File: src/rtl/dmem_bus_bridge.sv
// -----------------------------------------------------------------------------
// dmem_bus_bridge
//
// Connects the core's single-cycle data-memory port to a multi-cycle
// request/acknowledge system bus. Each load or store becomes one bus
// transaction. Store data is replicated onto the addressed byte lanes. Load
// data comes back right-justified, so the core's sign/zero extension needs no
// change. The core is held through hlt_o until the transaction completes.
// Misaligned or illegal accesses never reach the bus and set a sticky flag.
// Bus errors and timeouts set a separate sticky flag.
//
// Ports
//   clk_i, rst_i          clock, synchronous active-high reset
//   dmem_addr_i[31:0]     byte address from the core
//   dmem_data_i[31:0]     right-justified store data
//   dmem_access_width_i   000 B, 001 H, 010 W, 100 BU, 101 HU
//   dmem_we_i, dmem_re_i  store / load strobes (a store wins if both are set)
//   ext_hlt_i             external halt request, ORed into hlt_o
//   dmem_data_o[31:0]     load data, valid only in the commit (DONE) cycle
//   hlt_o                 combinational core halt
//   bus_req_o/we/addr/sel/wdata   registered bus request signals
//   bus_rdata_i, bus_ack_i, bus_err_i   bus response (err beats ack)
//   misaligned_o, bus_fault_o   sticky flags, cleared only by reset
// -----------------------------------------------------------------------------
module dmem_bus_bridge #(
   parameter int unsigned TIMEOUT_CYCLES = 255
) (
   input  logic        clk_i,
   input  logic        rst_i,
   input  logic [31:0] dmem_addr_i,
   input  logic [31:0] dmem_data_i,
   input  logic [2:0]  dmem_access_width_i,
   input  logic        dmem_we_i,
   input  logic        dmem_re_i,
   input  logic        ext_hlt_i,
   output logic [31:0] dmem_data_o,
   output logic        hlt_o,
   output logic        bus_req_o,
   output logic        bus_we_o,
   output logic [29:0] bus_addr_o,
   output logic [3:0]  bus_sel_o,
   output logic [31:0] bus_wdata_o,
   input  logic [31:0] bus_rdata_i,
   input  logic        bus_ack_i,
   input  logic        bus_err_i,
   output logic        misaligned_o,
   output logic        bus_fault_o
);

   typedef enum logic [1:0] {
      IDLE = 2'd0,
      BUS  = 2'd1,
      DONE = 2'd2
   } state_t;

   state_t      state_reg;
   logic        bus_req_reg;
   logic        bus_we_reg;
   logic [29:0] bus_addr_reg;
   logic [3:0]  bus_sel_reg;
   logic [31:0] bus_wdata_reg;
   logic [1:0]  offset_reg;
   logic [31:0] rdata_reg;
   logic [31:0] cnt_reg;
   logic        misaligned_reg;
   logic        fault_reg;

   logic        access_valid;
   logic        width_legal;
   logic        bad_align;
   logic        start_access;
   logic        reject_access;
   logic        timeout_hit;
   logic [3:0]  sel_next;
   logic [31:0] wdata_next;
   logic [31:0] rdata_shifted;

   // An access is only considered in IDLE and while no external halt is
   // pending; a strobe still high during DONE belongs to the instruction that
   // is committing and must not start a second transaction.
   assign access_valid = (state_reg == IDLE) && (dmem_we_i || dmem_re_i) && !ext_hlt_i;

   always_comb begin
      width_legal = 1'b0;
      bad_align   = 1'b0;
      sel_next    = 4'b0000;
      wdata_next  = dmem_data_i;
      case (dmem_access_width_i)
         3'b000, 3'b100: begin
            width_legal = 1'b1;
            sel_next    = 4'b0001 << dmem_addr_i[1:0];
            wdata_next  = {4{dmem_data_i[7:0]}};
         end
         3'b001, 3'b101: begin
            width_legal = 1'b1;
            bad_align   = dmem_addr_i[0];
            sel_next    = 4'b0011 << dmem_addr_i[1:0];
            wdata_next  = {2{dmem_data_i[15:0]}};
         end
         3'b010: begin
            width_legal = 1'b1;
            bad_align   = (dmem_addr_i[1:0] != 2'b00);
            sel_next    = 4'b1111;
            wdata_next  = dmem_data_i;
         end
         default: begin
            width_legal = 1'b0;
         end
      endcase
   end

   assign start_access  = access_valid && width_legal && !bad_align;
   assign reject_access = access_valid && (!width_legal || bad_align);

   // The counter holds the number of completed BUS cycles, so reaching T-1
   // during a BUS cycle means this is the T-th cycle without a response.
   // An ack arriving in that same cycle still completes the access normally.
   assign timeout_hit = (TIMEOUT_CYCLES != 0) && (cnt_reg == TIMEOUT_CYCLES - 32'd1);

   // Upper lanes are passed through unmasked; the core's load extension
   // discards them.
   assign rdata_shifted = bus_rdata_i >> {offset_reg, 3'b000};

   always_ff @(posedge clk_i) begin
      if (rst_i) begin
         state_reg      <= IDLE;
         bus_req_reg    <= 1'b0;
         bus_we_reg     <= 1'b0;
         bus_addr_reg   <= '0;
         bus_sel_reg    <= '0;
         bus_wdata_reg  <= '0;
         offset_reg     <= '0;
         rdata_reg      <= '0;
         cnt_reg        <= '0;
         misaligned_reg <= 1'b0;
         fault_reg      <= 1'b0;
      end else begin
         case (state_reg)
            IDLE: begin
               if (start_access) begin
                  state_reg     <= BUS;
                  bus_req_reg   <= 1'b1;
                  bus_we_reg    <= dmem_we_i;
                  bus_addr_reg  <= dmem_addr_i[31:2];
                  bus_sel_reg   <= sel_next;
                  bus_wdata_reg <= wdata_next;
                  offset_reg    <= dmem_addr_i[1:0];
                  cnt_reg       <= '0;
               end
               if (reject_access) begin
                  misaligned_reg <= 1'b1;
               end
            end
            BUS: begin
               cnt_reg <= cnt_reg + 32'd1;
               if (bus_err_i) begin
                  fault_reg   <= 1'b1;
                  rdata_reg   <= '0;
                  bus_req_reg <= 1'b0;
                  state_reg   <= DONE;
               end else if (bus_ack_i) begin
                  rdata_reg   <= rdata_shifted;
                  bus_req_reg <= 1'b0;
                  state_reg   <= DONE;
               end else if (timeout_hit) begin
                  fault_reg   <= 1'b1;
                  rdata_reg   <= '0;
                  bus_req_reg <= 1'b0;
                  state_reg   <= DONE;
               end
            end
            DONE: begin
               state_reg <= IDLE;
            end
            default: begin
               state_reg   <= IDLE;
               bus_req_reg <= 1'b0;
            end
         endcase
      end
   end

   // Halt is raised in the same cycle the access is seen so the core does not
   // advance past the load/store. It is released in DONE so the core commits.
   assign hlt_o = !rst_i && (ext_hlt_i || start_access || (state_reg == BUS));

   assign dmem_data_o  = (state_reg == DONE) ? rdata_reg : 32'd0;
   assign bus_req_o    = bus_req_reg;
   assign bus_we_o     = bus_we_reg;
   assign bus_addr_o   = bus_addr_reg;
   assign bus_sel_o    = bus_sel_reg;
   assign bus_wdata_o  = bus_wdata_reg;
   assign misaligned_o = misaligned_reg;
   assign bus_fault_o  = fault_reg;

endmodule

File: config.mk
export PLATFORM = asap7
export DESIGN_NAME = dmem_bus_bridge
export DESIGN_NICKNAME = d
export VERILOG_FILES = /design/src/rtl/dmem_bus_bridge.sv
export SDC_FILE = /design/constraint.sdc
export NUM_CORES = 1
export LEC_CHECK = 0
export BUFFER_PORTS_ARGS = -buffer_cell BUFx2_ASAP7_75t_R
export CAP_MARGIN = 20
export CORE_MARGIN = 2
export CORE_UTILIZATION = 50
export CORNER = TC
export CTS_CLUSTER_SIZE = 14
export DETAILED_ROUTE_END_ITERATION = 10
export PLACE_DENSITY_LB_ADDON = 0.08
export SETUP_SLACK_MARGIN = 20.0
export SLEW_MARGIN = 20
export SYNTH_ARGS = -nofsm -noshare
export SYNTH_HDL_FRONTEND = slang
export SYNTH_SLANG_ARGS = --single-unit
File: constraint.sdc
# times in ps, capacitances in fF
create_clock -name clk_i -period 320 [get_ports clk_i]
set_clock_uncertainty 20 [all_clocks]
set_input_delay 32 -clock clk_i [delete_from_list [all_inputs] [get_ports clk_i]]
set_output_delay 32 -clock clk_i [all_outputs]
set_load 2 [all_outputs]
Word level (Yosys, flattened, before mapping)
Cells that the tools add are included.
{ "classes": {"reduce_logical": 30, "n_addsub": 1, "shift": 3, "muxes": 23, "n_bitwise": 1, "n_eq_ne": 10} }
{ "op_table": {"columns": ["cell", "count"], "rows": [
  ["2-to-1 mux 32 bit", 5],
  ["case mux 32 bit (2 select lines)", 2],
  ["adder 32 x 1 -> 32 bit, second input constant", 1],
  ["equality test 32 x 8 -> 1 bit, second input constant", 1],
  [">> shifter 32 x 5 -> 32 bit", 1],
  ["case mux 4 bit (3 select lines)", 1],
  ["AND reduction 2 bit", 5],
  ["2-to-1 mux 1 bit", 8],
  ["2-to-1 mux 2 bit", 4],
  ["equality test 3 bit, second input constant", 2],
  ["logical AND 1 bit", 6],
  ["AND reduction 3 bit", 2],
  ["nonzero test 2 bit", 3],
  ["OR reduction 5 bit", 1],
  ["zero test 1 bit", 4],
  ["logical OR 1 bit", 4],
  ["inequality test 4 bit, second input constant", 1],
  ["case mux 2 bit (2 select lines)", 1],
  ["OR reduction 2 bit", 2],
  ["left shift 1 x 2 -> 4 bit, first input constant", 1],
  ["left shift 2 x 2 -> 4 bit, first input constant", 1],
  ["equality test 3 x 1 -> 1 bit, second input constant", 1],
  ["equality test 3 x 2 -> 1 bit, second input constant", 1],
  ["zero test 3 bit", 1],
  ["9 further kinds", 9]
]} }
{ "word_totals": {"out_inout_bits": 103, "register_bits": 138, "elab_cells": 79, "in_bits": 106} }

Longest topological paths before layout
Gate-level depths: netlist (run 1).
{ "logic_depth": {"ltp_word": 8, "mapped_depth": 8, "mapped_depth_nobuf": 5} }

Worst setup path after synthesis (run 1)
Ideal clock, no wire load.
{ "synth_timing": {"kind": "flip-flop to flip-flop", "startpoint": "reg cnt_reg[10]", "endpoint": "reg cnt_reg[29]", "synth_period_minus_slack_ps": 350.6, "setup_time_ps": 21.0, "path_buffers": 2, "required_ps": 279.0, "arrival_ps": 309.7, "stages_incl_launch_ff": 8, "setup_slack_ps": -30.6, "cell_sequence": "DFFHQNx1 > OR5x1 > OR4x1 > BUFx6f > OR3x1 > BUFx6f > OR5x1 > OAI21x1"} }
{ "synth_between": {"elab_chain_len": 2} }
{ "synth_rtl": {"columns": ["item", "line", "source"], "rows": [
  ["start: declaration", "64", "logic [31:0] cnt_reg;"],
  ["start signal: assignment", "155", "cnt_reg <= cnt_reg + 32'd1;"],
  ["adder 32 x 1 -> 32 bit", "155", null],
  ["case mux 32 bit (2 select lines)", "138", "case (state_reg)"]
]} }
Every way passes these cells.
A chain may end at the register's enable or synchronous reset.

Worst setup path in the final report (run 1)
{ "layout_timing": {"startpoint": "reg state_reg[1]", "endpoint": "out dmem_data_o[22]"} }
{ "layout_between": {"elab_chain_len": 2} }
{ "layout_rtl": {"columns": ["item", "line", "source"], "rows": [
  ["start: declaration", "56", "state_t state_reg;"],
  ["start signal: assignment", "126", "state_reg <= IDLE;"],
  ["start signal: assignment", "141", "state_reg <= BUS;"],
  ["start signal: assignment", "160", "state_reg <= DONE;"],
  ["equality test 2 bit", "187", "assign dmem_data_o = (state_reg == DONE) ? rdata_reg : 32'd0;"],
  ["2-to-1 mux 32 bit", "187", null],
  ["end: declaration", "36", "output logic [31:0] dmem_data_o,"]
]} }
Every way passes these cells.

==> results of run 1 <==
==> final cells by class <==
type                    instances  area [sq um]  area share [%]
clock buffers                  21          4.24            2.74
well taps                     108          3.15            2.04
multi-input cells             587          61.1            39.5
inverters                     102          4.51            2.91
flip-flops and latches        138          40.2            26.0
repair buffers                476          39.4            25.4
clock inverters                11          2.00            1.29
==> report_power, final <==
| group | switching, W | internal (W) |
|---|---|---|
| clock | 0.000239 | 0.000296 |
| combinational | 0.000137 | 0.000148 |
| sequential | 0.00000823 | 0.000545 |
| total | 0.000384 | 0.000988 |
==> timing repair <==
item                                    in CTS  in global routing
endpoints found under the setup margin      82                 96
setup buffers                               29                 11
gates cloned                                 6                  1
endpoints found under the hold margin       99                  8
gates resized for setup                     68                 30
hold buffers                               137                  9
pin swaps                                   28                 30
==> cell usage in the layout (no fill, tap or decap), types with 6 or more instances in the layout <==
| cell | instances |
|---|---|
| BUFx6f | 32 |
| OA21x2 | 20 |
| NOR2x1 | 51 |
| BUFx2 | 321 |
| AO22x1 | 8 |
| NOR2x2 | 10 |
| OA211x2 | 91 |
| OR5x1 | 9 |
| BUFx10 | 17 |
| AO21x1 | 95 |
| OR4x1 | 15 |
| AND5x1 | 22 |
| NOR3x1 | 6 |
| AO221x1 | 8 |
| AND4x1 | 20 |
| AO211x2 | 8 |
| OR3x1 | 75 |
| AND3x1 | 23 |
| AND2x2 | 55 |
| BUFx4f | 8 |
| OAI21x1 | 13 |
| AOI21x1 | 11 |
| DFFHQNx1 | 138 |
| INVx1 | 99 |
| NAND2x1 | 14 |
| BUFx3 | 115 |
==> metal layers <==
layer  GRT usage [%]  up-vias  routed length (um)
M6                 0        0                   0
M2              22.5     5442                1160
M1                 -     4056                   -
M5              3.52        0                 150
M7                 0        -                   0
M4              5.49      122                 447
M3              19.3      785                1480
==> metrics by stage <==
stage                     cell area (sq um)  hold WS [ps]  setup slack [ps]  util [%]
after global routing                    155        0.0304             -25.5      71.7
after floorplan                         111          33.2             -25.1         -
after global placement                  130          38.7            -0.898      60.5
after CTS                               152         0.106             -15.0      70.3
after detailed placement                130          38.4             -3.27      60.5
final                                   155          2.71             -14.1      71.7
==> worst min-delay path, stage by stage <==
cell     delay [ps]
BUFx2            15
BUFx2            22
AND2x2           21
OA211x2          29
==> worst max-delay path by stage <==
stage                               from                       end  slack [ps]  depth (start not counted)
2_1_floorplan    cnt_reg[9]$_SDFFE_PP0P_  cnt_reg[29]$_SDFFE_PP0P_         -25                          8
3_3_place_gp     cnt_reg[4]$_SDFFE_PP0P_  cnt_reg[12]$_SDFFE_PP0P_        -0.9                          6
3_5_place_dp     cnt_reg[4]$_SDFFE_PP0P_  cnt_reg[12]$_SDFFE_PP0P_          -3                          6
4_1_cts        state_reg[1]$_SDFFE_PP0P_                     hlt_o         -15                          6
5_1_grt        state_reg[1]$_SDFFE_PP0P_                     hlt_o         -25                          6
6_report       state_reg[1]$_SDFFE_PP0P_           dmem_data_o[22]         -14                          6
==> cell families (layout without fill, tap and decap cells) <==
logic type                count (synthesis)  count (layout)  synth area share [%]
buffers and inverters                   182             610                  9.55
xor gates and xnor gates                  5               5                 0.723
DFF                                     138             138                  36.3
AOI/OAI and AO/OA                       265             265                  26.7
and+or+nand+nor                         316             317                  26.7
==> impl_results.md, run 1 <==
* Crit Path Max Fanout at 6
* Yosys cell types at 31
* WHS Endpoint: rdata_reg[27]$_SDFFE_PP0P_
* Top FF cell, synth: DFFHQNx1
* Area grow syn2layout at 39.5%
* Mapped Area at 111 sq um
* Synth top cells by count: 138 x DFFHQNx1, 102 x INVx1, 95 x AO21x1
* Die W at 18.9 um
* Clk sinks at 138
* Fmax at 2990 MHz
* Starting Density at 51.4%
* Largest cells by area after synthesis: DFFHQNx1 36%, OA211x2 9.6%, AO21x1 7.5%
* Crit Path Category: reg2out
* Final Hold Vio Count at 0
* Synth top area share at 36.3%
* # port buffers at 208
* Top delay family on crit path: buffers and inverters
* Global-route wire length before repair at 4880 um
* Slowest CP cell: DFFHQNx1
* Max cap viols at 0
* Routed WL at 3230 um
* Vias in the first global route at 9185
* Fin cells at 1443
* Final Critical Period at 334 ps
* Synth area leader: DFFHQNx1
* Maximum VDD drop at 3.97 mV
* Hold_sp: bus_rdata_i[27]
* Clk buf depth at 2
* Cell Rows at 54
* I/O pins at 209
* Slew Limit Fails at 0
* Flop2flop setup slack at -5 ps
* Critical path's most frequent cell: BUFx6f
* Final setup vio count at 33
* Root buf cell: BUFx4
* Syn Nets at 1012
* PD cells at 8870 nW/um^2
* Total GRT Usage at 10.3%
* Detailed Route Iter0 Violations at 349
* Die area at 357 sq um
* Worst-path clk slew at 17 ps
* GRT overflow at 0
* Failing checks: negative setup slack
* Yosys warns at 1
* Min-Delay Path Class: in2reg
* Vias at 10400
* First-pass detailed-route iteration total at 5
* Worst path cell trace: INVx1 -> BUFx6f -> NAND2x2 -> BUFx6f -> NOR2x1 -> BUFx3
* Leak at 161 nW
* Mapped Avg Cell Area at 0.122 sq um
* H-tree depth at 4
* Async set-reset flop share out of synthesis at 0%
* Antenna diodes at 0
* Slew of the pin with the lowest slew margin at 116 ps
* Worst slew margin at 63.6%
* Crit path launch type: register
* RSZ-0062 raised after global routing: yes
* CP bufs+invs at 4
* Die height at 18.9 um
* HPWL after DPL at 2200 um
* CP peak stage delay at 64 ps
* GPL Wtd Cong at 0.575
* Total core area at 216 sq um
* Setup_tns at -266 ps
* Largest net degree at the start of global routing at 74
* Share of cells above drive strength 1 at 53.8%
* CTS buffer count at 17
* R2R Path End: cnt_reg[23]$_SDFFE_PP0P_
* Period utilisation layout at 104%
* R2R Path Start: cnt_reg[9]$_SDFFE_PP0P_
* Remaining DRCs at 0
* Final ANT Viol Nets at 0
* Worst Reg-to-Reg Cells at 6
* Drt wl/cell at 2.24 um
* Worst EP required at 268 ps
* #FFs+latches synth at 138
* Outcome: complete, but fails checks
* Placed cells at 1219
* Worst Setup End Kind: output port
* Post-synthesis sequential area ratio at 36.3%
* TritonCTS clock tree: done
* Data arrival, critical path at 282 ps
* Final Total Pwr at 0.00137 W
* Clock Latency Late Sink at 84 ps
* Synthesized instance count at 906
* Fill cells at 1077
* Routed vias/inst at 7.21
* Nets at 1428
* Final setup margin at -14.1 ps
* Most frequent cell after synthesis: DFFHQNx1
* Worst hold stages at 4
No activity file was read; power rests on OpenSTA's default activity.
==> inputs of run 2 (changes only) <==
--- a/config.mk
+++ b/config.mk
@@ -5,10 +5,11 @@
 export SDC_FILE = /design/constraint.sdc
 export NUM_CORES = 1
 export LEC_CHECK = 0
+export ABC_AREA = 1
 export BUFFER_PORTS_ARGS = -buffer_cell BUFx2_ASAP7_75t_R
 export CAP_MARGIN = 20
 export CORE_MARGIN = 2
-export CORE_UTILIZATION = 50
+export CORE_UTILIZATION = 51
 export CORNER = TC
 export CTS_CLUSTER_SIZE = 14
 export DETAILED_ROUTE_END_ITERATION = 10
==> run 2 against run 1 <==
- the run still ends with negative setup slack unresolved
- critical path depth unchanged
- die area increased by 11%
- register-to-register slack gained 25 ps
- clock-buffer cell count decreased by 1
- clock power up 4.9%
- core utilization shrank 0.37 points
- sequential cell count did not move
- worst setup slack worse by 0.86 ps
- wire length rose by 7.8%
- area after synthesis grew 16%
- critical endpoint is now hlt_o
==> impl_results.md, run 2 <==
* Outcome: complete, but fails checks
* Failing checks: negative setup slack
* Worst hold stages at 6 (+2)
* M3 usage at 21.5% (+2.2 points)
* Global-route wire length before repair at 5390 um (+10%)
* Detailed Route Iter0 Violations at 167 (-52%)
* H-tree depth at 4 (unchanged)
* # port buffers at 208 (unchanged)
* Die area at 395 sq um (+11%)
* Worst EP required at 268 ps (about the same)
* Total core area at 248 sq um (+15%)
* Die W at 19.9 um (+5.3%)
* GRT overflow at 0 (unchanged)
* Data arrival, critical path at 283 ps (about the same)
* Yosys cell types at 30 (-3.2%)
* Die height at 19.9 um (+5.3%)
* TritonCTS clock tree: done
* Slew of the pin with the lowest slew margin at 115 ps (-1.20 ps)
* Async set-reset flop share out of synthesis at 0% (unchanged)
* Slew Limit Fails at 0 (unchanged)
* Worst Reg-to-Reg Cells at 8 (+2)
* Synthesized instance count at 1094 (+21%)
* Period utilisation layout at 105% (+0.27 points)
* Gr busiest metal: M2
* Syn Nets at 1200 (+19%)
* Top delay family on crit path: simple AND/OR/NAND/NOR gates
* Yosys warns at 1 (unchanged)
* Largest cells by area after synthesis: DFFHQNx1 31%, AOI21x1 14%, OAI21x1 9.2%
* M2 Usage GRT at 22.1% (-0.43 points)
* Fmax at 2990 MHz (-0.26%)
* Pre-CTS WS at 9.23 ps (+12.5 ps)
* Commonest non-fill, non-tap cell in the layout: BUFx2
* Crit Path Max Fanout at 3 (-3)
* Final Critical Period at 335 ps (+0.864 ps)
* Remaining DRCs at 0 (unchanged)
* R2R Path End: bus_addr_o[24]$_SDFFE_PP0P_
* Synth top area share at 31.3% (-5.0 points)
* CP bufs+invs at 1 (-3)
* Nets at 1667 (+17%)
* M4 usage at 4.85% (-0.64 points)
* Synth area leader: DFFHQNx1
* GPL Wtd Cong at 0.563 (-2.1%)
* Mapped Area at 129 sq um (+16%)
* Worst-path clk slew at 17 ps (about the same)
* Slowest CP cell: DFFHQNx1
* Mapped Avg Cell Area at 0.118 sq um (-3.9%)
* Final setup margin at -14.9 ps (-0.864 ps)
* M2 Wirelength at 1250 um (+7.8%)
* Vias in the first global route at 10400 (+13%)
* Max cap viols at 0 (unchanged)
* Most frequent cell after synthesis: INVx1
* Top FF cell, synth: DFFHQNx1
* HPWL after DPL at 2350 um (+6.8%)
* Maximum VDD drop at 4.93 mV (+24%)
* Worst Setup End Kind: output port
* Hold_sp: bus_rdata_i[20]
* Clk buf depth at 2 (unchanged)
* Share of cells above drive strength 1 at 41.9% (-12 points)
* M3 wire len at 1680 um (+14%)
* Routed WL at 3490 um (+7.8%)
* WHS Endpoint: rdata_reg[20]$_SDFFE_PP0P_
* Synth top cells by count: 166 x INVx1, 150 x AOI21x1, 138 x DFFHQNx1
* Commonest cells after routing, fill and taps aside: 425 x BUFx2, 161 x INVx1, 150 x AOI21x1
* Total GRT Usage at 10.6% (+0.22 points)
* Worst path cell trace: AND3x4 -> NAND3x2 -> NOR2x2 -> OR3x1 -> AND2x2 -> BUFx6f
* CTS buffer count at 17 (unchanged)
* Final Hold Vio Count at 0 (unchanged)
* Post-synthesis sequential area ratio at 31.3% (-5.0 points)
* Routed vias/inst at 6.55 (-9.1%)
* Min-Delay Path Class: in2reg
* R2R Path Start: state_reg[1]$_SDFFE_PP0P_
* Final setup vio count at 12 (-64%)
* Drt wl/cell at 2.06 um (-8.0%)
* Min Hold Slack at 2.49 ps (-0.214 ps)
* Worst slew margin at 64.0% (+0.38 points)
* Leak at 163 nW (+1.5%)
* Crit Path Category: reg2out
* Final ANT Viol Nets at 0 (unchanged)
* Clk sinks at 138 (unchanged)
* PD cells at 8290 nW/um^2 (-6.5%)
* Area grow syn2layout at 37.3%
* Clock Latency Late Sink at 84 ps (about the same)
* Starting Density at 51.9% (+0.54 points)
* First-pass detailed-route iteration total at 4 (-1)
* Antenna diodes at 0 (unchanged)
* Flop2flop setup slack at 19 ps (+25 ps)
* RSZ-0062 raised after global routing: yes
* M4 wire length at 405 um (-9.4%)
* Cell Rows at 58 (+7.4%)
* #FFs+latches synth at 138 (unchanged)
* Root buf cell: BUFx4
* CP peak stage delay at 64 ps (about the same)
* Crit path launch type: register
* I/O pins at 209 (unchanged)
* Vias at 11100 (+6.4%)
* Largest net degree at the start of global routing at 54 (-27%)
==> run 2: cell count changes in the layout (fill, tap and decap cells not counted), moves of 58 or more <==
cell	delta
NOR2x1	+58
AOI21x1	+139
BUFx2	+104
OAI21x1	+88
INVx1	+62
NAND2x1	+81
OA211x2	-91
==> run 2: logic make-up after synthesis <==
| kind of cell | count (synthesis) | share of synthesized area [%] |
|---|---|---|
| AOI/OAI and AO/OA | 347 | 30.5 |
| xor gates and xnor gates | 1 | 0.125 |
| DFF | 138 | 31.3 |
| and+or+nand+nor | 360 | 26.9 |
| buffers and inverters | 248 | 11.2 |
==> run 2: stage by stage <==
stage          setup TNS, ps  instance area [sq um]  utilization [%]  total power, W  cells
2_1_floorplan              0                    129                -        0.000772   1094
3_3_place_gp               0                    145             58.6        0.000840   1385
3_5_place_dp               0                    145             58.6        0.000841   1385
4_1_cts                 -108                    174             70.2         0.00145   1683
5_1_grt                 -248                    177             71.3         0.00150   1690
6_report               -59.1                    177             71.3         0.00147   1690
==> run 2: how the worst max path moves through the flow <==
| stage | from | end | cells after the start |
|---|---|---|---|
| finish | state_reg[1]$_SDFFE_PP0P_ | hlt_o | 6 |
| global route | state_reg[1]$_SDFFE_PP0P_ | hlt_o | 6 |
| CTS | state_reg[1]$_SDFFE_PP0P_ | hlt_o | 6 |
| detailed placement | dmem_access_width_i[1] | bus_wdata_o[0]$_SDFFE_PP0P_ | 9 |
| global placement | dmem_access_width_i[0] | bus_sel_o[3]$_SDFFE_PP0P_ | 10 |
| floorplan | cnt_reg[1]$_SDFFE_PP0P_ | cnt_reg[30]$_SDFFE_PP0P_ | 8 |
==> run 2: area by class of cell <==
| class | count | area, sq um |
|---|---|---|
| fill | 1246 | 71.1 |
| tap | 116 | 3.38 |
| clock inverter | 12 | 2.70 |
| timing repair buffer | 525 | 43.2 |
| sequential | 138 | 40.3 |
| inverter | 171 | 7.74 |
| clock buffer | 20 | 4.21 |
| multi-input combinational | 708 | 75.2 |
==> run 2: power breakdown <==
| group | total [W] | internal (W) | switching, W |
|---|---|---|---|
| clock | 0.000561 | 0.000304 | 0.000257 |
| combinational | 0.000343 | 0.000160 | 0.000183 |
| sequential | 0.000562 | 0.000545 | 0.0000167 |
| total | 0.00147 | 0.00101 | 0.000457 |
==> run 2: timing repair <==
action / 4_1_cts / 5_1_grt
resized for setup: 66 / 39
hold buffers: 251 / 0
setup endpoints to repair: 35 / 118
pin swaps: 2 / 7
gates cloned: 6 / 4
setup buffers: 9 / 3
endpoints found under the hold margin: 128 / 0
==> run 2: layer usage <==
metal | vias to the layer above | part of all wire, %
M5 | 0 | 4.3
M4 | 137 | 12
M3 | 641 | 48
M2 | 5838 | 36
M6 | 0 | 0
M1 | 4456 | -
M7 | - | 0
==> run 2: worst min-delay path, cell delays in order <==
cell	delay (ps)
BUFx2	17
NOR2x1	10
AO21x1	19
NOR2x1	13
NAND3x1	18
AOI21x1	9
==> inputs of run 3 (changes only) <==
--- a/config.mk
+++ b/config.mk
@@ -13,6 +13,7 @@
 export CORNER = TC
 export CTS_CLUSTER_SIZE = 14
 export DETAILED_ROUTE_END_ITERATION = 10
+export GPL_TIMING_DRIVEN = 0
 export PLACE_DENSITY_LB_ADDON = 0.08
 export SETUP_SLACK_MARGIN = 20.0
 export SLEW_MARGIN = 20
==> run 3 against run 2 <==
- the run still ends with negative setup slack unresolved
- critical path depth up 2
- combinational power rose by 17%
- clock power up 2%
- sequential power is essentially flat
- critical endpoint unchanged
==> impl_results.md, run 3 (synthesis results as in run 2) <==
* Outcome: complete, but fails checks
* Failing checks: negative setup slack
* Final setup vio count at 32 (+20)
* Crit Path Category: reg2out
* GPL Wtd Cong at 0.581 (+3.2%)
* Slew Limit Fails at 0 (unchanged)
* Area post-placement at 147 sq um (+1.3%)
* Slew of the pin with the lowest slew margin at 79.9 ps (-35.2 ps)
* Largest net degree at the start of global routing at 17 (-69%)
* Flop2flop setup slack at 4 ps (-16 ps)
* Nets at 1761 (+5.6%)
* Vias in the first global route at 11000 (+5.7%)
* Clk buf depth at 2 (unchanged)
* Fin cells at 1784 (+5.6%)
* Worst Reg-to-Reg Cells at 12 (+4)
* Drt wl/cell at 2.22 um (+7.8%)
* Critical path's most frequent cell: BUFx6f
* PD cells at 8150 nW/um^2 (-1.8%)
* CP bufs+invs at 3 (+2)
* Hold_sp: dmem_data_i[1]
* Worst EP required at 268 ps (about the same)
* Routed WL at 3970 um (+14%)
* HPWL after DPL at 2620 um (+12%)
* Placed cells at 1416 (+2.2%)
* WHS Endpoint: bus_wdata_o[9]$_SDFFE_PP0P_
* Period utilisation layout at 114% (+8.9 points)
* Die W at 19.9 um (unchanged)
* Final Instance Area at 188 sq um (+6.6%)
* Detailed Route Iter0 Violations at 204 (+22%)
* Vias at 11800 (+6.5%)
* GRT overflow at 0 (unchanged)
* Remaining DRCs at 0 (unchanged)
* Commonest cells after routing, fill and taps aside: 446 x BUFx2, 163 x INVx1, 150 x AOI21x1
* Starting Density at 51.9% (unchanged)
* Final core occ at 76.0% (+4.7 points)
* R2R Path Start: state_reg[0]$_SDFFE_PP0P_
* Total GRT Usage at 11.2% (+0.66 points)
* Leak at 188 nW (+15%)
* H-tree depth at 4 (unchanged)
* Die area at 395 sq um (unchanged)
* First-pass detailed-route iteration total at 4 (unchanged)
* CP peak stage delay at 53 ps (-11 ps)
* Clock Latency Late Sink at 84 ps (about the same)
* Min Hold Slack at 2.31 ps (-0.182 ps)
* Global-route wire length before repair at 5680 um (+5.4%)
* Fmax at 2750 MHz (-7.9%)
* I/O pins at 209 (unchanged)
* Maximum VDD drop at 4.46 mV (-9.4%)
* Commonest non-fill, non-tap cell in the layout: BUFx2
* Worst hold stages at 6 (unchanged)
* R2R Path End: bus_addr_o[16]$_SDFFE_PP0P_
* Area grow syn2layout at 46.5%
* Slowest CP cell: DFFHQNx1
* Min-Delay Path Class: in2reg
* Cell Rows at 58 (unchanged)
* Top delay family on crit path: simple AND/OR/NAND/NOR gates
* Die height at 19.9 um (unchanged)
* Routed vias/inst at 6.61 (+0.87%)
* Worst path cell trace: BUFx6f -> AND3x4 -> NAND3x2 -> NOR2x2 -> BUFx12f -> OR3x1 -> AND2x2 -> BUFx6f
* TritonCTS clock tree: done
* Crit Path Max Fanout at 4 (+1)
* Max cap viols at 0 (unchanged)
* Antenna diodes at 0 (unchanged)
* Total core area at 248 sq um (unchanged)
* CTS buffer count at 17 (unchanged)
* # port buffers at 206 (-0.96%)
* Worst slew margin at 75.0% (+11 points)
* RSZ-0062 raised after global routing: yes
* Worst Setup End Kind: output port
* Crit path launch type: register
* Data arrival, critical path at 312 ps (+29 ps)
* Final setup margin at -43.5 ps (-28.6 ps)
* Worst-path clk slew at 18 ps (+2 ps)
* Final Hold Vio Count at 0 (unchanged)
* Final Critical Period at 364 ps (+28.6 ps)
* Pre-CTS WS at -26.8 ps (-36.0 ps)
* Root buf cell: BUFx4
* Clk sinks at 138 (unchanged)
* Share of cells above drive strength 1 at 45.2% (+3.3 points)
* Final ANT Viol Nets at 0 (unchanged)
## run 3: worst max path at each step
stage                                    startpoint                        to  slack [ps]  cells past startpoint
after floorplan             cnt_reg[1]$_SDFFE_PP0P_  cnt_reg[30]$_SDFFE_PP0P_          22                      8
after global placement    state_reg[1]$_SDFFE_PP0P_  cnt_reg[30]$_SDFFE_PP0P_         -27                      7
after detailed placement  state_reg[1]$_SDFFE_PP0P_  cnt_reg[30]$_SDFFE_PP0P_         -27                      7
after CTS                 state_reg[1]$_SDFFE_PP0P_                     hlt_o         -42                      7
after global routing      state_reg[0]$_SDFFE_PP0P_                     hlt_o         -52                      8
final                     state_reg[0]$_SDFFE_PP0P_                     hlt_o         -44                      8
## run 3: what timing repair did
action | in CTS | in global routing
hold endpoints to repair | 109 | 2
gates cloned | 3 | 14
endpoints found under the setup margin | 90 | 143
setup buffers | 16 | 46
gates resized for setup | 83 | 132
pin swaps | 24 | 46
hold buffers | 255 | 2
## run 3: worst reg2reg max path, delay by kind of cell (launching register included)
family                 cells  stage delay, ps
AO/OA/AOI/OAI              2              29
buffers and inverters      7             140
flip-flops                 1              53
AND/OR/NAND/NOR            3              64
## run 3: final cells by class
class                      count  area [sq um]
multi-input combinational    708          74.9
fill                        1219          59.4
timing repair buffer         541          44.8
sequential                   138          40.3
buffer                        77          10.1
inverter                     171          7.73
clock buffer                  20          4.36
tap                          116          3.38
clock inverter                12          2.64
timing repair inverter         1         0.146
## run 3: routing by layer
metal | wire, um | part of all wire (%) | global-route usage, % | up-vias
M1 | - | - | - | 4649
M2 | 1330 | 34 | 22.5 | 6271
M3 | 1990 | 50 | 23.6 | 714
M4 | 446 | 11 | 4.88 | 148
M5 | 181 | 4.6 | 3.50 | 4
M6 | 1 | 0.025 | 0.0155 | 4
M7 | 10 | 0.25 | 0.144 | -
## run 3: where the power goes
part | internal, W | switching [W]
sequential | 0.000544 | 0.0000176
combinational | 0.000200 | 0.000200
clock | 0.000313 | 0.000260
## run 3: per-stage QoR
step	power [W]	TNS, ps
global route	0.00157	-812
global placement	0.000851	-673
floorplan	0.000772	0
detailed placement	0.000852	-703
finish	0.00153	-401
CTS	0.00148	-218
